`src/rtl/uart_tx_arbiter_pkg.sv`:
```
// ---------------------------------------------------------------------------
// uart_tx_arbiter_pkg
//   Shared definitions for the UART transmit arbiter:
//     BYTE_W       width of one transmitted byte
//     arb_state_t  arbiter FSM states (IDLE, OWN, GAP)
//     tout_width   width of the hold-timeout counter for a given timeout
// ---------------------------------------------------------------------------
package uart_tx_arbiter_pkg;

  localparam int BYTE_W = 8;

  typedef enum logic [1:0] {
    ST_IDLE = 2'd0,
    ST_OWN  = 2'd1,
    ST_GAP  = 2'd2
  } arb_state_t;

  // Enough bits to hold HOLD_TIMEOUT itself; at least one bit so that a
  // disabled timeout (0) still yields a legal vector.
  function automatic int tout_width(input int hold);
    return (hold <= 1) ? 1 : $clog2(hold + 1);
  endfunction

endpackage

```
`src/rtl/uart_tx_arbiter_rr_pick.sv`:
```
// ---------------------------------------------------------------------------
// uart_tx_arbiter_rr_pick
//   Combinational round-robin picker. Selects the first asserted request at
//   or after the pointer position, wrapping modulo NUM_REQ.
// Ports
//   req    in   NUM_REQ  request vector
//   ptr    in   PTR_W    search start position (always < NUM_REQ)
//   grant  out  NUM_REQ  one-hot winner, zero when no request
//   idx    out  PTR_W    binary index of the winner
//   valid  out  1        at least one request present
// ---------------------------------------------------------------------------
module uart_tx_arbiter_rr_pick #(
  parameter int NUM_REQ = 2,
  parameter int PTR_W   = 3
) (
  input  logic [NUM_REQ-1:0] req,
  input  logic [PTR_W-1:0]   ptr,
  output logic [NUM_REQ-1:0] grant,
  output logic [PTR_W-1:0]   idx,
  output logic               valid
);

  logic [2*NUM_REQ-1:0] req_dbl;
  logic [NUM_REQ-1:0]   rot_req;
  logic [NUM_REQ-1:0]   first_hit;
  logic [2*NUM_REQ-1:0] hit_dbl;

  // Rotate the request vector right by ptr so that bit 0 is the pointer
  // position; a fixed priority search then implements round-robin.
  assign req_dbl = {req, req};
  assign rot_req = NUM_REQ'(req_dbl >> ptr);

  for (genvar gi = 0; gi < NUM_REQ; gi++) begin : g_first
    if (gi == 0) begin : g_lsb
      assign first_hit[gi] = rot_req[gi];
    end else begin : g_upper
      assign first_hit[gi] = rot_req[gi] & ~(|rot_req[gi-1:0]);
    end
  end

  // Rotate the winner back left by ptr into absolute requester positions.
  assign hit_dbl = {first_hit, first_hit};
  assign grant   = NUM_REQ'((hit_dbl << ptr) >> NUM_REQ);
  assign valid   = |req;

  always_comb begin
    idx = '0;
    for (int i = 0; i < NUM_REQ; i++) begin
      if (grant[i]) idx = PTR_W'(i);
    end
  end

endmodule

```
`src/rtl/uart_tx_arbiter.sv`:
```
// ---------------------------------------------------------------------------
// uart_tx_arbiter
//   Shares the single uart_tx6 transmit FIFO between NUM_REQ byte-stream
//   requesters. Round-robin grant at packet granularity: an owner keeps the
//   transmitter until its byte flagged last has been written. One byte per
//   two cycles at most; a dead GAP cycle follows every write so tx_full is
//   up to date before the next write decision.
// Ports
//   gclk1     in   1          system clock
//   rst_n     in   1          asynchronous active-low reset
//   req       in   NUM_REQ    requester i presents a byte, held until ack[i]
//   req_data  in   8*NUM_REQ  packed byte per requester
//   req_last  in   NUM_REQ    presented byte ends the requester's packet
//   ack       out  NUM_REQ    1-cycle pulse: requester's byte was written
//   grant     out  NUM_REQ    one-hot current owner, zero when idle
//   tx_data   out  8          to uart_tx6 data_in
//   tx_write  out  1          to uart_tx6 buffer_write, 1-cycle pulse
//   tx_full   in   1          from uart_tx6 buffer_full
//   busy      out  1          a packet is in progress
// ---------------------------------------------------------------------------
module uart_tx_arbiter
  import uart_tx_arbiter_pkg::*;
#(
  parameter int NUM_REQ      = 2,
  parameter int HOLD_TIMEOUT = 1024,
  parameter int PTR_W        = 3
) (
  input  logic                      gclk1,
  input  logic                      rst_n,
  input  logic [NUM_REQ-1:0]        req,
  input  logic [BYTE_W*NUM_REQ-1:0] req_data,
  input  logic [NUM_REQ-1:0]        req_last,
  output logic [NUM_REQ-1:0]        ack,
  output logic [NUM_REQ-1:0]        grant,
  output logic [BYTE_W-1:0]         tx_data,
  output logic                      tx_write,
  input  logic                      tx_full,
  output logic                      busy
);

  localparam int                TOUT_W     = tout_width(HOLD_TIMEOUT);
  localparam logic [TOUT_W-1:0] TOUT_MAX   = '1;
  localparam logic [TOUT_W-1:0] TOUT_LIMIT = TOUT_W'(HOLD_TIMEOUT);
  localparam logic [PTR_W-1:0]  LAST_IDX   = PTR_W'(NUM_REQ - 1);

  arb_state_t         state_reg, state_next;
  logic [PTR_W-1:0]   ptr_reg, ptr_next;
  logic [PTR_W-1:0]   owner_reg, owner_next;
  logic [TOUT_W-1:0]  tout_reg, tout_next;
  logic               last_reg, last_next;
  logic [NUM_REQ-1:0] grant_reg, grant_next;
  logic [NUM_REQ-1:0] ack_reg, ack_next;
  logic [BYTE_W-1:0]  tx_data_reg, tx_data_next;
  logic               tx_write_reg, tx_write_next;
  logic               busy_reg, busy_next;

  logic [NUM_REQ-1:0] pick_grant;
  logic [PTR_W-1:0]   pick_idx;
  logic               pick_valid;

  logic               owner_req;
  logic               owner_last;
  logic [BYTE_W-1:0]  owner_data;
  logic [BYTE_W-1:0]  masked_data [NUM_REQ];
  logic [PTR_W-1:0]   ptr_after_owner;
  logic [TOUT_W-1:0]  tout_inc;

  uart_tx_arbiter_rr_pick #(
    .NUM_REQ (NUM_REQ),
    .PTR_W   (PTR_W)
  ) u_rr_pick (
    .req   (req),
    .ptr   (ptr_reg),
    .grant (pick_grant),
    .idx   (pick_idx),
    .valid (pick_valid)
  );

  // Owner-side view of the request bus, selected by the one-hot grant.
  for (genvar gi = 0; gi < NUM_REQ; gi++) begin : g_mask
    assign masked_data[gi] = req_data[gi*BYTE_W +: BYTE_W] & {BYTE_W{grant_reg[gi]}};
  end

  always_comb begin
    owner_data = '0;
    for (int i = 0; i < NUM_REQ; i++) begin
      owner_data = owner_data | masked_data[i];
    end
  end

  assign owner_req       = |(req & grant_reg);
  assign owner_last      = |(req_last & grant_reg);
  assign ptr_after_owner = (owner_reg == LAST_IDX) ? '0 : owner_reg + 1'b1;
  // Saturating increment: the counter never wraps back to zero.
  assign tout_inc        = (tout_reg == TOUT_MAX) ? tout_reg : tout_reg + 1'b1;

  always_ff @(posedge gclk1 or negedge rst_n) begin
    if (!rst_n) begin
      state_reg    <= ST_IDLE;
      ptr_reg      <= '0;
      owner_reg    <= '0;
      tout_reg     <= '0;
      last_reg     <= 1'b0;
      grant_reg    <= '0;
      ack_reg      <= '0;
      tx_data_reg  <= '0;
      tx_write_reg <= 1'b0;
      busy_reg     <= 1'b0;
    end else begin
      state_reg    <= state_next;
      ptr_reg      <= ptr_next;
      owner_reg    <= owner_next;
      tout_reg     <= tout_next;
      last_reg     <= last_next;
      grant_reg    <= grant_next;
      ack_reg      <= ack_next;
      tx_data_reg  <= tx_data_next;
      tx_write_reg <= tx_write_next;
      busy_reg     <= busy_next;
    end
  end

  always_comb begin
    state_next    = state_reg;
    ptr_next      = ptr_reg;
    owner_next    = owner_reg;
    tout_next     = tout_reg;
    last_next     = last_reg;
    grant_next    = grant_reg;
    ack_next      = '0;
    tx_data_next  = tx_data_reg;
    tx_write_next = 1'b0;

    case (state_reg)
      ST_IDLE: begin
        if (pick_valid) begin
          grant_next = pick_grant;
          owner_next = pick_idx;
          tout_next  = '0;
          state_next = ST_OWN;
        end
      end

      ST_OWN: begin
        if (owner_req) begin
          // A requesting owner never times out, even when the FIFO is full.
          tout_next = '0;
          if (!tx_full) begin
            tx_data_next  = owner_data;
            tx_write_next = 1'b1;
            ack_next      = grant_reg;
            last_next     = owner_last;
            state_next    = ST_GAP;
          end
        end else begin
          tout_next = tout_inc;
          if ((HOLD_TIMEOUT != 0) && (tout_inc == TOUT_LIMIT)) begin
            grant_next = '0;
            ptr_next   = ptr_after_owner;
            tout_next  = '0;
            state_next = ST_IDLE;
          end
        end
      end

      ST_GAP: begin
        if (last_reg) begin
          grant_next = '0;
          ptr_next   = ptr_after_owner;
          state_next = ST_IDLE;
        end else begin
          state_next = ST_OWN;
        end
      end

      default: begin
        grant_next = '0;
        state_next = ST_IDLE;
      end
    endcase

    busy_next = |grant_next;
  end

  assign ack      = ack_reg;
  assign grant    = grant_reg;
  assign tx_data  = tx_data_reg;
  assign tx_write = tx_write_reg;
  assign busy     = busy_reg;

endmodule

```
`config.mk`:
```
export PLATFORM = ihp-sg13g2
export DESIGN_NAME = uart_tx_arbiter
export DESIGN_NICKNAME = d
export VERILOG_FILES = /design/src/rtl/uart_tx_arbiter_pkg.sv /design/src/rtl/uart_tx_arbiter_rr_pick.sv /design/src/rtl/uart_tx_arbiter.sv
export SDC_FILE = /design/constraint.sdc
export NUM_CORES = 1
export LEC_CHECK = 0
export BUFFER_PORTS_ARGS = -buffer_cell sg13g2_buf_2
export CAP_MARGIN = 25
export CORE_AREA = 25 25 101 104
export DETAILED_ROUTE_END_ITERATION = 10
export DIE_AREA = 0 0 126 129
export PLACE_DENSITY = 0.77
export SKIP_CTS_REPAIR_TIMING = 1
export SLEW_MARGIN = 30
export SYNTH_ARGS = -nofsm -noshare
export SYNTH_HDL_FRONTEND = slang
export SYNTH_SLANG_ARGS = --single-unit
export TNS_END_PERCENT = 100
```
`constraint.sdc`:
```
create_clock -name gclk1 -period 1.7 [get_ports gclk1]
set_clock_uncertainty 0.15 [all_clocks]
set_input_delay 0.34 -clock gclk1 [delete_from_list [all_inputs] [get_ports gclk1]]
set_output_delay 0.34 -clock gclk1 [all_outputs]
set_load 0.02 [all_outputs]
```
`ihp-sg13g2_excerpts/config.mk`:
```
# Excerpt of ihp-sg13g2/config.mk
# The design's config.mk overrides what is set with ?=.
export DONT_USE_CELLS += \
sg13g2_lgcp_1 \
sg13g2_sighold \
sg13g2_slgcp_1 \
sg13g2_dfrbp_2
export IO_PLACER_V ?= Metal2
export IO_PLACER_H ?= Metal3
export CORE_MARGIN ?= 17.5
export PLACE_DENSITY ?= 0.65
export MIN_ROUTING_LAYER    ?= Metal2
export MAX_ROUTING_LAYER    ?= Metal5
```
`ihp-sg13g2_excerpts/tech.lef`:
```
# Excerpt of ihp-sg13g2/lef/sg13g2_tech.lef
LAYER Metal2
  TYPE ROUTING ;
  DIRECTION VERTICAL ;
  PITCH 0.48 ;
  WIDTH 0.20 ;
END Metal2
LAYER Metal3
  TYPE ROUTING ;
  DIRECTION HORIZONTAL ;
  PITCH 0.42 ;
  WIDTH 0.20 ;
END Metal3
LAYER Metal4
  TYPE ROUTING ;
  DIRECTION VERTICAL ;
  PITCH 0.48 ;
  WIDTH 0.20 ;
END Metal4
LAYER Metal5
  TYPE ROUTING ;
  DIRECTION HORIZONTAL ;
  PITCH 0.42 ;
  WIDTH 0.20 ;
END Metal5
# Excerpt of ihp-sg13g2/lef/sg13g2_stdcell.lef
SITE CoreSite
  CLASS CORE ;
  SIZE 0.48 BY 3.78 ;
END CoreSite
```
`ihp-sg13g2_excerpts/setRC.tcl`:
```
# Excerpt of ihp-sg13g2/setRC.tcl
# Resistance in kohm and capacitance in pF, per um of wire. Final timing uses extracted values instead.
set_layer_rc -layer Metal2 -resistance 2.53519E-03 -capacitance 1.69121E-04
set_layer_rc -layer Metal3 -resistance 1.54329E-03 -capacitance 1.82832E-04
set_layer_rc -layer Metal4 -resistance 6.31424E-04 -capacitance 1.66454E-04
set_layer_rc -layer Metal5 -resistance 6.84051E-04 -capacitance 8.57431E-05
set_wire_rc -signal -resistance 2.07259E-03 -capacitance 1.73072E-04
set_wire_rc -clock -resistance 2.48603E-03 -capacitance 1.44812E-04
```
`ihp-sg13g2_excerpts/cells.lib`:
```
/* An excerpt, not the whole library; the values are those that the flow read. It holds, for a
   selection of cell families, the type with the most instances after synthesis of run 1. It also
   covers part of the worst setup path after synthesis of run 1. Delay tables are given for some
   arcs of that path. Of an arc's conditions, only those that set its delay on the path are kept.
   The other tables are samples, cut to their first index points. Other cells, attributes and tables
   are omitted. */
/* ihp-sg13g2/lib/sg13g2_stdcell_typ_1p20V_25C.lib */
library (sg13g2_stdcell_typ_1p20V_25C) {
  delay_model : table_lookup;
  capacitive_load_unit (1,pf);
  leakage_power_unit : "1pW";
  time_unit : "1ns";
  voltage_unit : "1V";
  input_threshold_pct_fall : 50;
  input_threshold_pct_rise : 50;
  nom_temperature : 25;
  nom_voltage : 1.2;
  output_threshold_pct_fall : 50;
  output_threshold_pct_rise : 50;
  slew_lower_threshold_pct_fall : 20;
  slew_lower_threshold_pct_rise : 20;
  slew_upper_threshold_pct_fall : 80;
  slew_upper_threshold_pct_rise : 80;
  operating_conditions (sg13g2_stdcell_typ_1p20V_25C) {
    process : 1;
    temperature : 25;
    voltage : 1.2;
  }
  lu_table_template (TIMING_DELAY_7x7ds1) {
    variable_1 : input_net_transition;
    variable_2 : total_output_net_capacitance;
  }
  power_lut_template (passive_POWER_7x1ds1) {
    variable_1 : input_transition_time;
  }
  cell (sg13g2_a21oi_1) {
    area : 9.072;
    cell_leakage_power : 114.477;
    pin (Y) {
      direction : "output";
      function : "!((A1*A2)+B1)";
      timing () {
        related_pin : "B1";
        timing_sense : negative_unate;
        timing_type : combinational;
        when : "(A1 * !A2)";
        cell_rise (TIMING_DELAY_7x7ds1) {
          index_1 ("0.0186, 0.0966, 0.174, 0.3294, 0.6408, 1.263, 2.5074");
          index_2 ("0.001, 0.0234, 0.039, 0.0648, 0.108, 0.18, 0.3");
          values ( \
            "0.0442518, 0.177882, 0.26846, 0.41776, 0.667508, 1.08338, 1.7764", \
            "0.0714742, 0.213119, 0.303945, 0.453705, 0.703854, 1.11994, 1.81422", \
            "0.0880628, 0.246723, 0.338496, 0.488213, 0.738568, 1.15557, 1.84807", \
            "0.110441, 0.306734, 0.407092, 0.56081, 0.811394, 1.22783, 1.92065", \
            "0.141166, 0.397947, 0.520893, 0.695059, 0.958079, 1.3774, 2.0701", \
            "0.181362, 0.523613, 0.681658, 0.900786, 1.2082, 1.66193, 2.36418", \
            "0.233712, 0.687653, 0.901985, 1.1898, 1.58521, 2.13159, 2.91669" \
          );
        }
      }
    }
    pin (A1) {
      direction : "input";
      capacitance : 0.00301392;
    }
    pin (A2) {
      direction : "input";
      capacitance : 0.00304949;
    }
    pin (B1) {
      direction : "input";
      capacitance : 0.00287829;
    }
  }
  cell (sg13g2_buf_1) {
    area : 7.2576;
    pin (X) {
      direction : "output";
      function : "A";
      timing () {
        related_pin : "A";
        timing_sense : positive_unate;
        timing_type : combinational;
        cell_rise (TIMING_DELAY_7x7ds1) {
          index_1 ("0.0186, 0.0966, 0.174, 0.3294, 0.6408, 1.263, 2.5074");
          index_2 ("0.001, 0.0234, 0.039, 0.0648, 0.108, 0.18, 0.3");
          values ( \
            "0.0497009, 0.115315, 0.158891, 0.230819, 0.350969, 0.551218, 0.884669", \
            "0.0829743, 0.149228, 0.192875, 0.26469, 0.385024, 0.585176, 0.91895", \
            "0.103788, 0.170779, 0.214343, 0.286279, 0.406452, 0.606907, 0.940268", \
            "0.132908, 0.202704, 0.246186, 0.317797, 0.437829, 0.63809, 0.971759", \
            "0.172056, 0.249008, 0.292117, 0.363637, 0.483223, 0.683356, 1.01661", \
            "0.224761, 0.315172, 0.358203, 0.429152, 0.5489, 0.747993, 1.08054", \
            "0.295565, 0.406667, 0.45348, 0.525325, 0.64542, 0.845755, 1.1786" \
          );
        }
      }
    }
    pin (A) {
      direction : "input";
      capacitance : 0.00226339;
    }
  }
  cell (sg13g2_dfrbpq_1) {
    area : 48.9888;
    cell_leakage_power : 510.516;
    pin (Q) {
      direction : "output";
      function : "IQ";
    }
    pin (CLK) {
      direction : "input";
      capacitance : 0.00276968;
      internal_power () {
        rise_power (passive_POWER_7x1ds1) {
          index_1 ("0.0186, 0.0966, 0.174");
          values ( \
            "0.0110468, 0.0106605, 0.0106869" \
          );
        }
      }
    }
    pin (D) {
      direction : "input";
      capacitance : 0.00141962;
    }
    pin (RESET_B) {
      direction : "input";
      capacitance : 0.00508666;
    }
    ff (IQ,IQN) {
      clear : "RESET_B'";
      clocked_on : "CLK";
      next_state : "D";
    }
  }
  cell (sg13g2_nand2_1) {
    area : 7.2576;
    pin (Y) {
      direction : "output";
      function : "!(A*B)";
      timing () {
        related_pin : "B";
        timing_sense : negative_unate;
        timing_type : combinational;
        cell_fall (TIMING_DELAY_7x7ds1) {
          index_1 ("0.0186, 0.0966, 0.174, 0.3294, 0.6408, 1.263, 2.5074");
          index_2 ("0.001, 0.0234, 0.039, 0.0648, 0.108, 0.18, 0.3");
          values ( \
            "0.0350609, 0.128175, 0.191859, 0.297118, 0.473446, 0.766725, 1.25585", \
            "0.0596944, 0.16506, 0.229528, 0.335047, 0.5114, 0.805367, 1.2942", \
            "0.0739712, 0.196359, 0.264002, 0.370969, 0.547623, 0.84148, 1.33094", \
            "0.0923331, 0.247586, 0.323694, 0.43819, 0.618674, 0.913244, 1.40263", \
            "0.116725, 0.327295, 0.421046, 0.55329, 0.750662, 1.05624, 1.54838", \
            "0.151386, 0.445147, 0.56843, 0.735453, 0.970356, 1.31214, 1.83084", \
            "0.202186, 0.606791, 0.781096, 1.00635, 1.30755, 1.72415, 2.31785" \
          );
        }
      }
    }
    pin (A) {
      direction : "input";
      capacitance : 0.00288593;
    }
    pin (B) {
      direction : "input";
      capacitance : 0.00297812;
    }
  }
  cell (sg13g2_nor2_1) {
    area : 7.2576;
    cell_leakage_power : 82.9235;
    pin (Y) {
      direction : "output";
      function : "!(A+B)";
    }
    pin (A) {
      direction : "input";
      capacitance : 0.00304068;
    }
    pin (B) {
      direction : "input";
      capacitance : 0.00291906;
    }
  }
  cell (sg13g2_o21ai_1) {
    area : 9.072;
    cell_leakage_power : 126.64;
    pin (Y) {
      direction : "output";
      function : "!((A1+A2)*B1)";
    }
    pin (A1) {
      direction : "input";
      capacitance : 0.00337155;
    }
    pin (A2) {
      direction : "input";
      capacitance : 0.0033406;
    }
    pin (B1) {
      direction : "input";
      capacitance : 0.00320963;
    }
  }
}
```
### Word-level counts from Yosys, hierarchy flattened

Index checks and enable logic that the tools add are counted.
W data, S select, Z words.

| word-level totals | value |
|---|---|
| flip-flop bits (word level) | 34 |
| input bits | 23 |
| output and inout bits | 14 |
| word-level logic and storage cells | 73 |

| cells by class | value |
|---|---|
| add/subtract/negate cells | 2 |
| equal/unequal tests | 11 |
| shift-type cells | 2 |
| muxes and demuxes | 28 |
| bitwise operators | 8 |
| reduce and logical (&&, ||, !) cells | 12 |

Operators by type and width:

| cell | number |
|---|---|
| $mux W11 | 4 |
| $eq A11 B11 Y1 const B | 2 |
| $mux W2 | 11 |
| $pmux W11 S2 | 1 |
| $and A8 B8 Y8 | 2 |
| $mux W3 | 4 |
| $pmux W2 S3 | 2 |
| $add A11 B1 Y11 const B | 1 |
| $ne A2 B2 Y1 const B | 4 |
| $or A8 B8 Y8 | 1 |
| $reduce_or A2 Y1 | 4 |
| $ne A3 B3 Y1 const B | 2 |
| $pmux W3 S2 | 1 |
| $reduce_and A3 Y1 | 2 |
| $mux W1 | 5 |
| $and A2 B2 Y2 | 2 |
| $reduce_and A2 Y1 | 2 |
| $reduce_and A4 Y1 | 1 |
| $reduce_bool A2 Y1 | 2 |
| $shl A4 B3 Y4 | 1 |
| $shr A4 B3 Y2 | 1 |
| $add A3 B1 Y3 const B | 1 |
| $eq A3 B1 Y1 const B | 1 |
| $eq A2 B1 Y1 const B | 1 |
| 4 further kinds | 5 |

### Depth between registers and ports, before layout

Gate-level depths: netlist of run 1.

| depth | value |
|---|---|
| depth in word-level cells | 7 |
| mapped depth | 6 |
| mapped depth without buffers | 5 |

### Hierarchy

Synthesis of run 1 repeated with hierarchy kept, for this count alone.

| unflattened totals | value |
|---|---|
| cell total of the unflattened synthesis | 189 |
| area total of the unflattened synthesis | 3102.2 µm² |

Modules (own cells, without submodules):

| module | times used | cells each | area each (µm²) | sequential area each (µm²) |
|---|---|---|---|---|
| uart_tx_arbiter | 1 | 178 | 3011.5 | 1665.6 |
| uart_tx_arbiter_rr_pick | 1 | 11 | 90.7 | 0.0 |

### Least setup slack after synthesis of run 1

OpenSTA, ideal clock, no wires.

| timing path | value |
|---|---|
| path kind | input to register |
| start | input req[0] |
| end | register tout_reg[0] |
| setup time | 117 ps |
| data arrival time | 1066 ps |
| data required time | 1433 ps |
| slack | 367 ps |
| cell stages on the path | 6 |
| path buffers | 2 |
| cell sequence | a22oi_1 buf_1 nand2_1 buf_1 a21oi_1 a21o_1 |

| on the way | value |
|---|---|
| cells in the longest elaborated chain, start to end | 4 |

RTL lines:

| item | RTL line | source |
|---|---|---|
| start: declaration | uart_tx_arbiter.sv:30 | `input logic [NUM_REQ-1:0] req,` |
| $and A2 B2 Y2 | uart_tx_arbiter.sv:91 | `assign owner_req = \|(req & grant_reg);` |
| $reduce_or A2 Y1 | uart_tx_arbiter.sv:91 |  |
| $mux W11 | uart_tx_arbiter.sv:145 | `if (owner_req) begin` |
| $pmux W11 S2 | uart_tx_arbiter.sv:134 | `case (state_reg)` |
| end signal: assignment | uart_tx_arbiter.sv:113 | `tout_reg <= tout_next;` |
| end: declaration | uart_tx_arbiter.sv:49 | `logic [TOUT_W-1:0] tout_reg, tout_next;` |

Parallel ways exist; a longest one is shown, timed or not.
A chain may end at the register's enable or synchronous reset.

### Final worst setup path of run 1

| timing path | value |
|---|---|
| start | register tout_reg[0] |
| end | register busy_reg (netlist: busy) |

| on the way | value |
|---|---|
| cells in the longest elaborated chain, start to end | 7 |

RTL lines:

| item | RTL line | source |
|---|---|---|
| $add A11 B1 Y11 / $eq A11 B11 Y1 (equally long branches) | uart_tx_arbiter.sv:95 | `assign tout_inc = (tout_reg == TOUT_MAX) ? tout_reg : tout_reg + 1'b1;` |
| $mux W11 * | uart_tx_arbiter.sv:95 |  |
| $eq A11 B11 Y1 * | uart_tx_arbiter.sv:157 | `if ((HOLD_TIMEOUT != 0) && (tout_inc == TOUT_LIMIT)) begin` |
| $mux W2 * | uart_tx_arbiter.sv:157 |  |
| $mux W2 * | uart_tx_arbiter.sv:145 |  |
| $pmux W2 S3 * | uart_tx_arbiter.sv:134 |  |
| $reduce_or A2 Y1 * | uart_tx_arbiter.sv:182 | `busy_next = \|grant_next;` |
| named net busy_next | uart_tx_arbiter.sv:55 | `logic busy_reg, busy_next;` |
| end signal: assignment | uart_tx_arbiter.sv:119 | `busy_reg <= busy_next;` |
| end: declaration | uart_tx_arbiter.sv:55 |  |

The timed path passes the listed nets; every way through them passes the cells marked *.

### Cells and area after synthesis of run 1, for the excerpt's cell types

Cells by type:

| library cell | number | area of all instances (µm²) |
|---|---|---|
| dfrbpq_1 | 30 | 1469.7 |
| a21oi_1 | 23 | 208.7 |
| o21ai_1 | 16 | 145.2 |
| nor2_1 | 16 | 116.1 |
| nand2_1 | 11 | 79.8 |
| buf_1 | 6 | 43.5 |
| types not in the excerpt (18) | 63 | 621.8 |
| total | 165 | 2684.8 |

### Worst setup path after synthesis of run 1, arc by arc

OpenSTA, ideal clock, no wires.

| launch | value |
|---|---|
| path kind | input to register |
| input arrival | 0.3400 ns |

Arc by arc:

| library cell | arc | edge in and out | input transition (ns) | fanout | output load (pF) | cell delay (ns) | arrival at the output (ns) |
|---|---|---|---|---|---|---|---|
| a22oi_1 | A2 -> Y | fall -> rise | 0.0000 | 1 | 0.0023 | 0.0617 | 0.4017 |
| buf_1 | A -> X | rise -> rise | 0.0715 | 7 | 0.0218 | 0.1335 | 0.5352 |
| nand2_1 | B -> Y | rise -> fall | 0.0976 | 10 | 0.0297 | 0.1916 | 0.7268 |
| buf_1 | A -> X | fall -> fall | 0.1778 | 10 | 0.0297 | 0.1784 | 0.9052 |
| a21oi_1 | B1 -> Y | fall -> rise | 0.1003 | 1 | 0.0027 | 0.0830 | 0.9882 |
| a21o_1 | B1 -> X | rise -> rise | 0.0725 | 1 | 0.0014 | 0.0776 | 1.0659 |

| at the end point | value |
|---|---|
| data arrival time | 1.0659 ns |
| data required time | 1.4330 ns |
| slack | 0.3671 ns |

==> impl_metrics.toml, run 1 <==
[sta]
rsz0062_at_grt = "false"
setup_violations = 0
finalSetupTns_ns = 0
hold_violations = 0
finalCritPeriodShare_pct = 90.1
drv_fanout = 0
setup_slack_ns = 0.168
final.min_clock_period_ns = 1.53
drv_slew = 0
slew_headroom_pct = 86.5
tightest_slew_ns = 0.339
max_freq_mhz = 653

[clocking]
cts_tree = "built"
cts_buffers = 9
path_clk_slew_ns = 0.04
cts_max_path_buffers = 2
htreeDepth = 3
clk_latency_ns = 0.22
clockRootBuffer = "buf_4"
cts.sinks = 30

[worst_setup_path]
crit_path_end = "busy$_DFF_PN0_"
reg2reg_depth = 5
timing.rr.end = "busy$_DFF_PN0_"
reg2reg_slack_ns = 0.17
cp-end-kind = "flop"
startpoint = "tout_reg[0]$_DFFE_PN0P_"
rr_startpoint = "tout_reg[0]$_DFFE_PN0P_"
path_max_fanout = 8
cp.arrival_ns = 1.48
start_kind = "flop"
critPathRequiredTime_ns = 1.64
crit_type = "reg2reg"

[grt]
grt_pass1_vias = 1327
grt_max_degree = 9
grt_usage_pct = 4.78
overflow = 0
antenna_found_initial = 0
metal2_usage_pct = 13.3
metal3_usage_pct = 6.73
grt_pass1_wl_mm = 8.29
busiest_layer = "Metal2"
grt.metal4_usage_pct = 0

[status]
status = "completed"

[placement]
dpl_worst_slack_ns = 0.179
place_inst = 209
hpwl_mm = 4.00
routabilityCongestion = 0.505
place.port_buffers = 36

[logic_synthesis]
synth_seq_cells = 30
synth_seq_area_share_pct = 54.7
ys.warnings.count = 1
syn_inst = 165
avgSynthCellArea_um2 = 16.3
synth_fp_nets = 188
synthesis.area_mm2 = 0.00269
synth-main-ff-cell = "dfrbpq_1"
ys_types = 24

[final_layout]
area_delta_synth_final_pct = 20.7
antenna_cells = 0
final_nets = 244
final_common_cell = "buf_2"
largest_register_ffs = 11
final-instance-count-excl-fill = 221
drive_above_1_share_pct = 21.7
final_util_pct = 56.9
final_cell_mix = "buf_2, dfrbpq_1, a21oi_1"

[floorplan]
die_y_um = 129
tapCellCount = 0
start_util_pct = 47.1
chipWidth_um = 126
rows = 20
io_pins = 37
core_mm2 = 0.00570
dieArea_mm2 = 0.0163

[pwr]
p_per_area_mw_per_mm2 = 413
max-vdd-ir-drop_v = 0.00250
power_w = 0.00134
p_leak_nw = 167

[detailed_routing]
wire_per_inst_um = 23.8
detailroute.via_count = 1357
antenna_left = 0
drt_wl_total_mm = 5.27
firstDrtPassIters = 4
drtIter0Drc = 94
drc = 0
vias_per_cell = 6.14

[run]
maxCapViolations = 0

[worst_hold_path]
min_path_type = "in2reg"
[layer usage]
| layer | wire [um] | share of wire (%) |
|---|---|---|
| Metal5 | 0 | 0 |
| Metal4 | 165 | 3.1 |
| Metal3 | 2150 | 41 |
| Metal2 | 2960 | 56 |
[area by class of cell]
type                            instances  area (um^2)
Fill cell                             323         2450
Sequential cell                        30         1470
Multi-Input combinational cell        118         1110
Timing Repair Buffer                   51          459
Clock buffer                            9          131
Inverter                               11         59.9
Clock inverter                          2         10.9
[logic make-up (layout without fill, tap and decap cells)]
kind of cell | after synthesis | in the layout | share of synthesized area, %
AO/OA/AOI/OAI | 59 | 59 | 21.7
AND/OR/NAND/NOR | 58 | 58 | 19.0
flip-flops | 30 | 30 | 54.7
multiplexers | 1 | 1 | 0.676
buffers and inverters | 17 | 73 | 3.85
[worst max-delay path, stage by stage (launching register included)]
cell and delay (ns):
dfrbpq_1 0.26, nand3_1 0.25, or4_1 0.27, a221oi_1 0.27, and2_1 0.15, o21ai_1 0.06
[report_power, final]
group / internal, W / total [W] / switching (W)
registers: 0.000943 / 0.000944 / 0.00000126
clock network: 0.000197 / 0.000363 / 0.000166
logic: 0.0000163 / 0.0000333 / 0.0000170
[worst min-delay path by stage]
stage | start | to | slack [ns] | depth (start not counted)
detailed placement | owner_reg[0]$_DFFE_PN0P_ | owner_reg[0]$_DFFE_PN0P_ | 0.13 | 2
global placement | owner_reg[0]$_DFFE_PN0P_ | owner_reg[0]$_DFFE_PN0P_ | 0.13 | 2
finish | tx_full | state_reg[1]$_DFFE_PN0P_ | 0.12 | 2
global route | tx_full | state_reg[1]$_DFFE_PN0P_ | 0.11 | 2
CTS | tx_full | state_reg[1]$_DFFE_PN0P_ | 0.11 | 2
floorplan | owner_reg[0]$_DFFE_PN0P_ | owner_reg[0]$_DFFE_PN0P_ | 0.11 | 2
[Yosys cell counts (all sizes together) (2+ instances only)]
master,number,share of area [%]
a21o,5,2.4
nand3,4,1.4
a22oi,14,5.7
inv,11,2.2
and2,3,1.0
nand3b,2,0.95
nand2,11,3.0
nor2,16,4.3
a21oi,23,7.8
nor2b,3,1.0
o21ai,16,5.4
dfrbpq,30,55
nand2b,6,2.0
buf,6,1.6
nor3,7,2.6
[per-stage QoR]
stage	instance area, um^2	hold slack (ns)
final	3240	0.118
after detailed placement	3090	0.130
after floorplan	2690	0.112
after CTS	3230	0.107
after global routing	3240	0.108
after global placement	3090	0.127
Note: power is estimated with default switching activity, not from simulation.
==> inputs of run 2 (changes only) <==
PLACE_DENSITY = 0.74   (was 0.77)
REMOVE_ABC_BUFFERS = 1   (was unset)
==> impl_metrics.toml, run 2 (synthesized netlist as in run 1, its figures left out) <==
[sta]
setup_slack_ns = 0.194
drv_fanout = 0
tightest_slew_ns = 0.481
drv_slew = 0
finalSetupTns_ns = 0
slew_headroom_pct = 80.8
setup_violations = 0
final.min_clock_period_ns = 1.51
hold_ws_ns = 0.117
rsz0062_at_grt = "false"
hold_violations = 0
max_freq_mhz = 664
finalCritPeriodShare_pct = 88.6

[worst_setup_path]
crit_type = "reg2reg"
rr_startpoint = "tout_reg[0]$_DFFE_PN0P_"
cp.arrival_ns = 1.45
critPathRequiredTime_ns = 1.64
cp-end-kind = "flop"
start_kind = "flop"
reg2reg_depth = 5
path_max_fanout = 8
startpoint = "tout_reg[0]$_DFFE_PN0P_"

[floorplan]
die_y_um = 129
start_util_pct = 47.1
io_pins = 37
rows = 20
chipWidth_um = 126
tapCellCount = 0
core_mm2 = 0.00570
dieArea_mm2 = 0.0163

[clocking]
htreeDepth = 3
clockRootBuffer = "buf_4"
path_clk_slew_ns = 0.04
cts.sinks = 30
cts_max_path_buffers = 2
cts_tree = "built"
clk_latency_ns = 0.22
cts_buffers = 9

[grt]
grt_pass1_vias = 1312
overflow = 0
grt_max_degree = 9
grt_usage_pct = 4.83
antenna_found_initial = 0
grt_pass1_wl_mm = 8.43

[final_layout]
final_util_pct = 56.8
final_nets = 245
final_cell_mix = "buf_2, dfrbpq_1, a21oi_1"
final-instance-count-excl-fill = 222
final_common_cell = "buf_2"
largest_register_ffs = 11
drive_above_1_share_pct = 21.6
antenna_cells = 0
area_delta_synth_final_pct = 20.5

[run]
maxCapViolations = 0

[detailed_routing]
drc = 0
vias_per_cell = 6.06
firstDrtPassIters = 4
drt_wl_total_mm = 5.44
antenna_left = 0
drtIter0Drc = 42
detailroute.via_count = 1346
wire_per_inst_um = 24.5

[worst_hold_path]
whs_path_depth = 2
min_path_type = "in2reg"
holdCritStartpoint = "tx_full"

[placement]
hpwl_mm = 4.26
place.port_buffers = 36
routabilityCongestion = 0.570
place_inst = 210
dpl_worst_slack_ns = 0.111

[status]
status = "completed"

[pwr]
p_leak_nw = 173
max-vdd-ir-drop_v = 0.00390
p_per_area_mw_per_mm2 = 413
## run 2: final timing paths
check	slack (ns)	endpoint
setup / recovery	0.19	busy$_DFF_PN0_
hold / removal	0.12	state_reg[1]$_DFFE_PN0P_
setup reg to reg	0.19	busy$_DFF_PN0_
hold reg to reg	0.14	owner_reg[0]$_DFFE_PN0P_
max in group asynchronous	0.79	tx_data[5]$_DFFE_PN0P_
min in group asynchronous	0.22	tout_reg[3]$_DFFE_PN0P_
## run 2: worst max-delay path, cell delays in order, from the launching register on
cell and delay [ns]:
dfrbpq_1 0.26, nand3_1 0.25, or4_1 0.27, a221oi_1 0.25, and2_1 0.14, o21ai_1 0.06
## run 2: through the flow
| step | total power (W) | instance area (um^2) |
|---|---|---|
| floorplan | 0.000958 | 2640 |
| global placement | 0.000987 | 3080 |
| detailed placement | 0.000988 | 3080 |
| CTS | 0.00135 | 3220 |
| global route | 0.00138 | 3240 |
| finish | 0.00134 | 3240 |
## run 2: layer usage
layer   track usage, %  wire [um]  vias up
Metal5               0         12        -
Metal4               0        116        2
Metal3            7.81       2570       23
Metal2            12.0       2750      597
Metal1               -          -      724
## run 2: layout make-up
cell class | count | area [um^2]
fill | 294 | 2460
sequential | 30 | 1470
multi-input combinational | 118 | 1110
timing repair buffer | 52 | 452
clock buffer | 9 | 131
inverter | 11 | 59.9
clock inverter | 2 | 10.9
## run 2: power by group
part | total [W] | internal (W) | switching [W]
combinational | 0.0000337 | 0.0000165 | 0.0000171
sequential | 0.000944 | 0.000943 | 0.00000132
clock | 0.000359 | 0.000197 | 0.000163
total | 0.00134 | 0.00116 | 0.000181
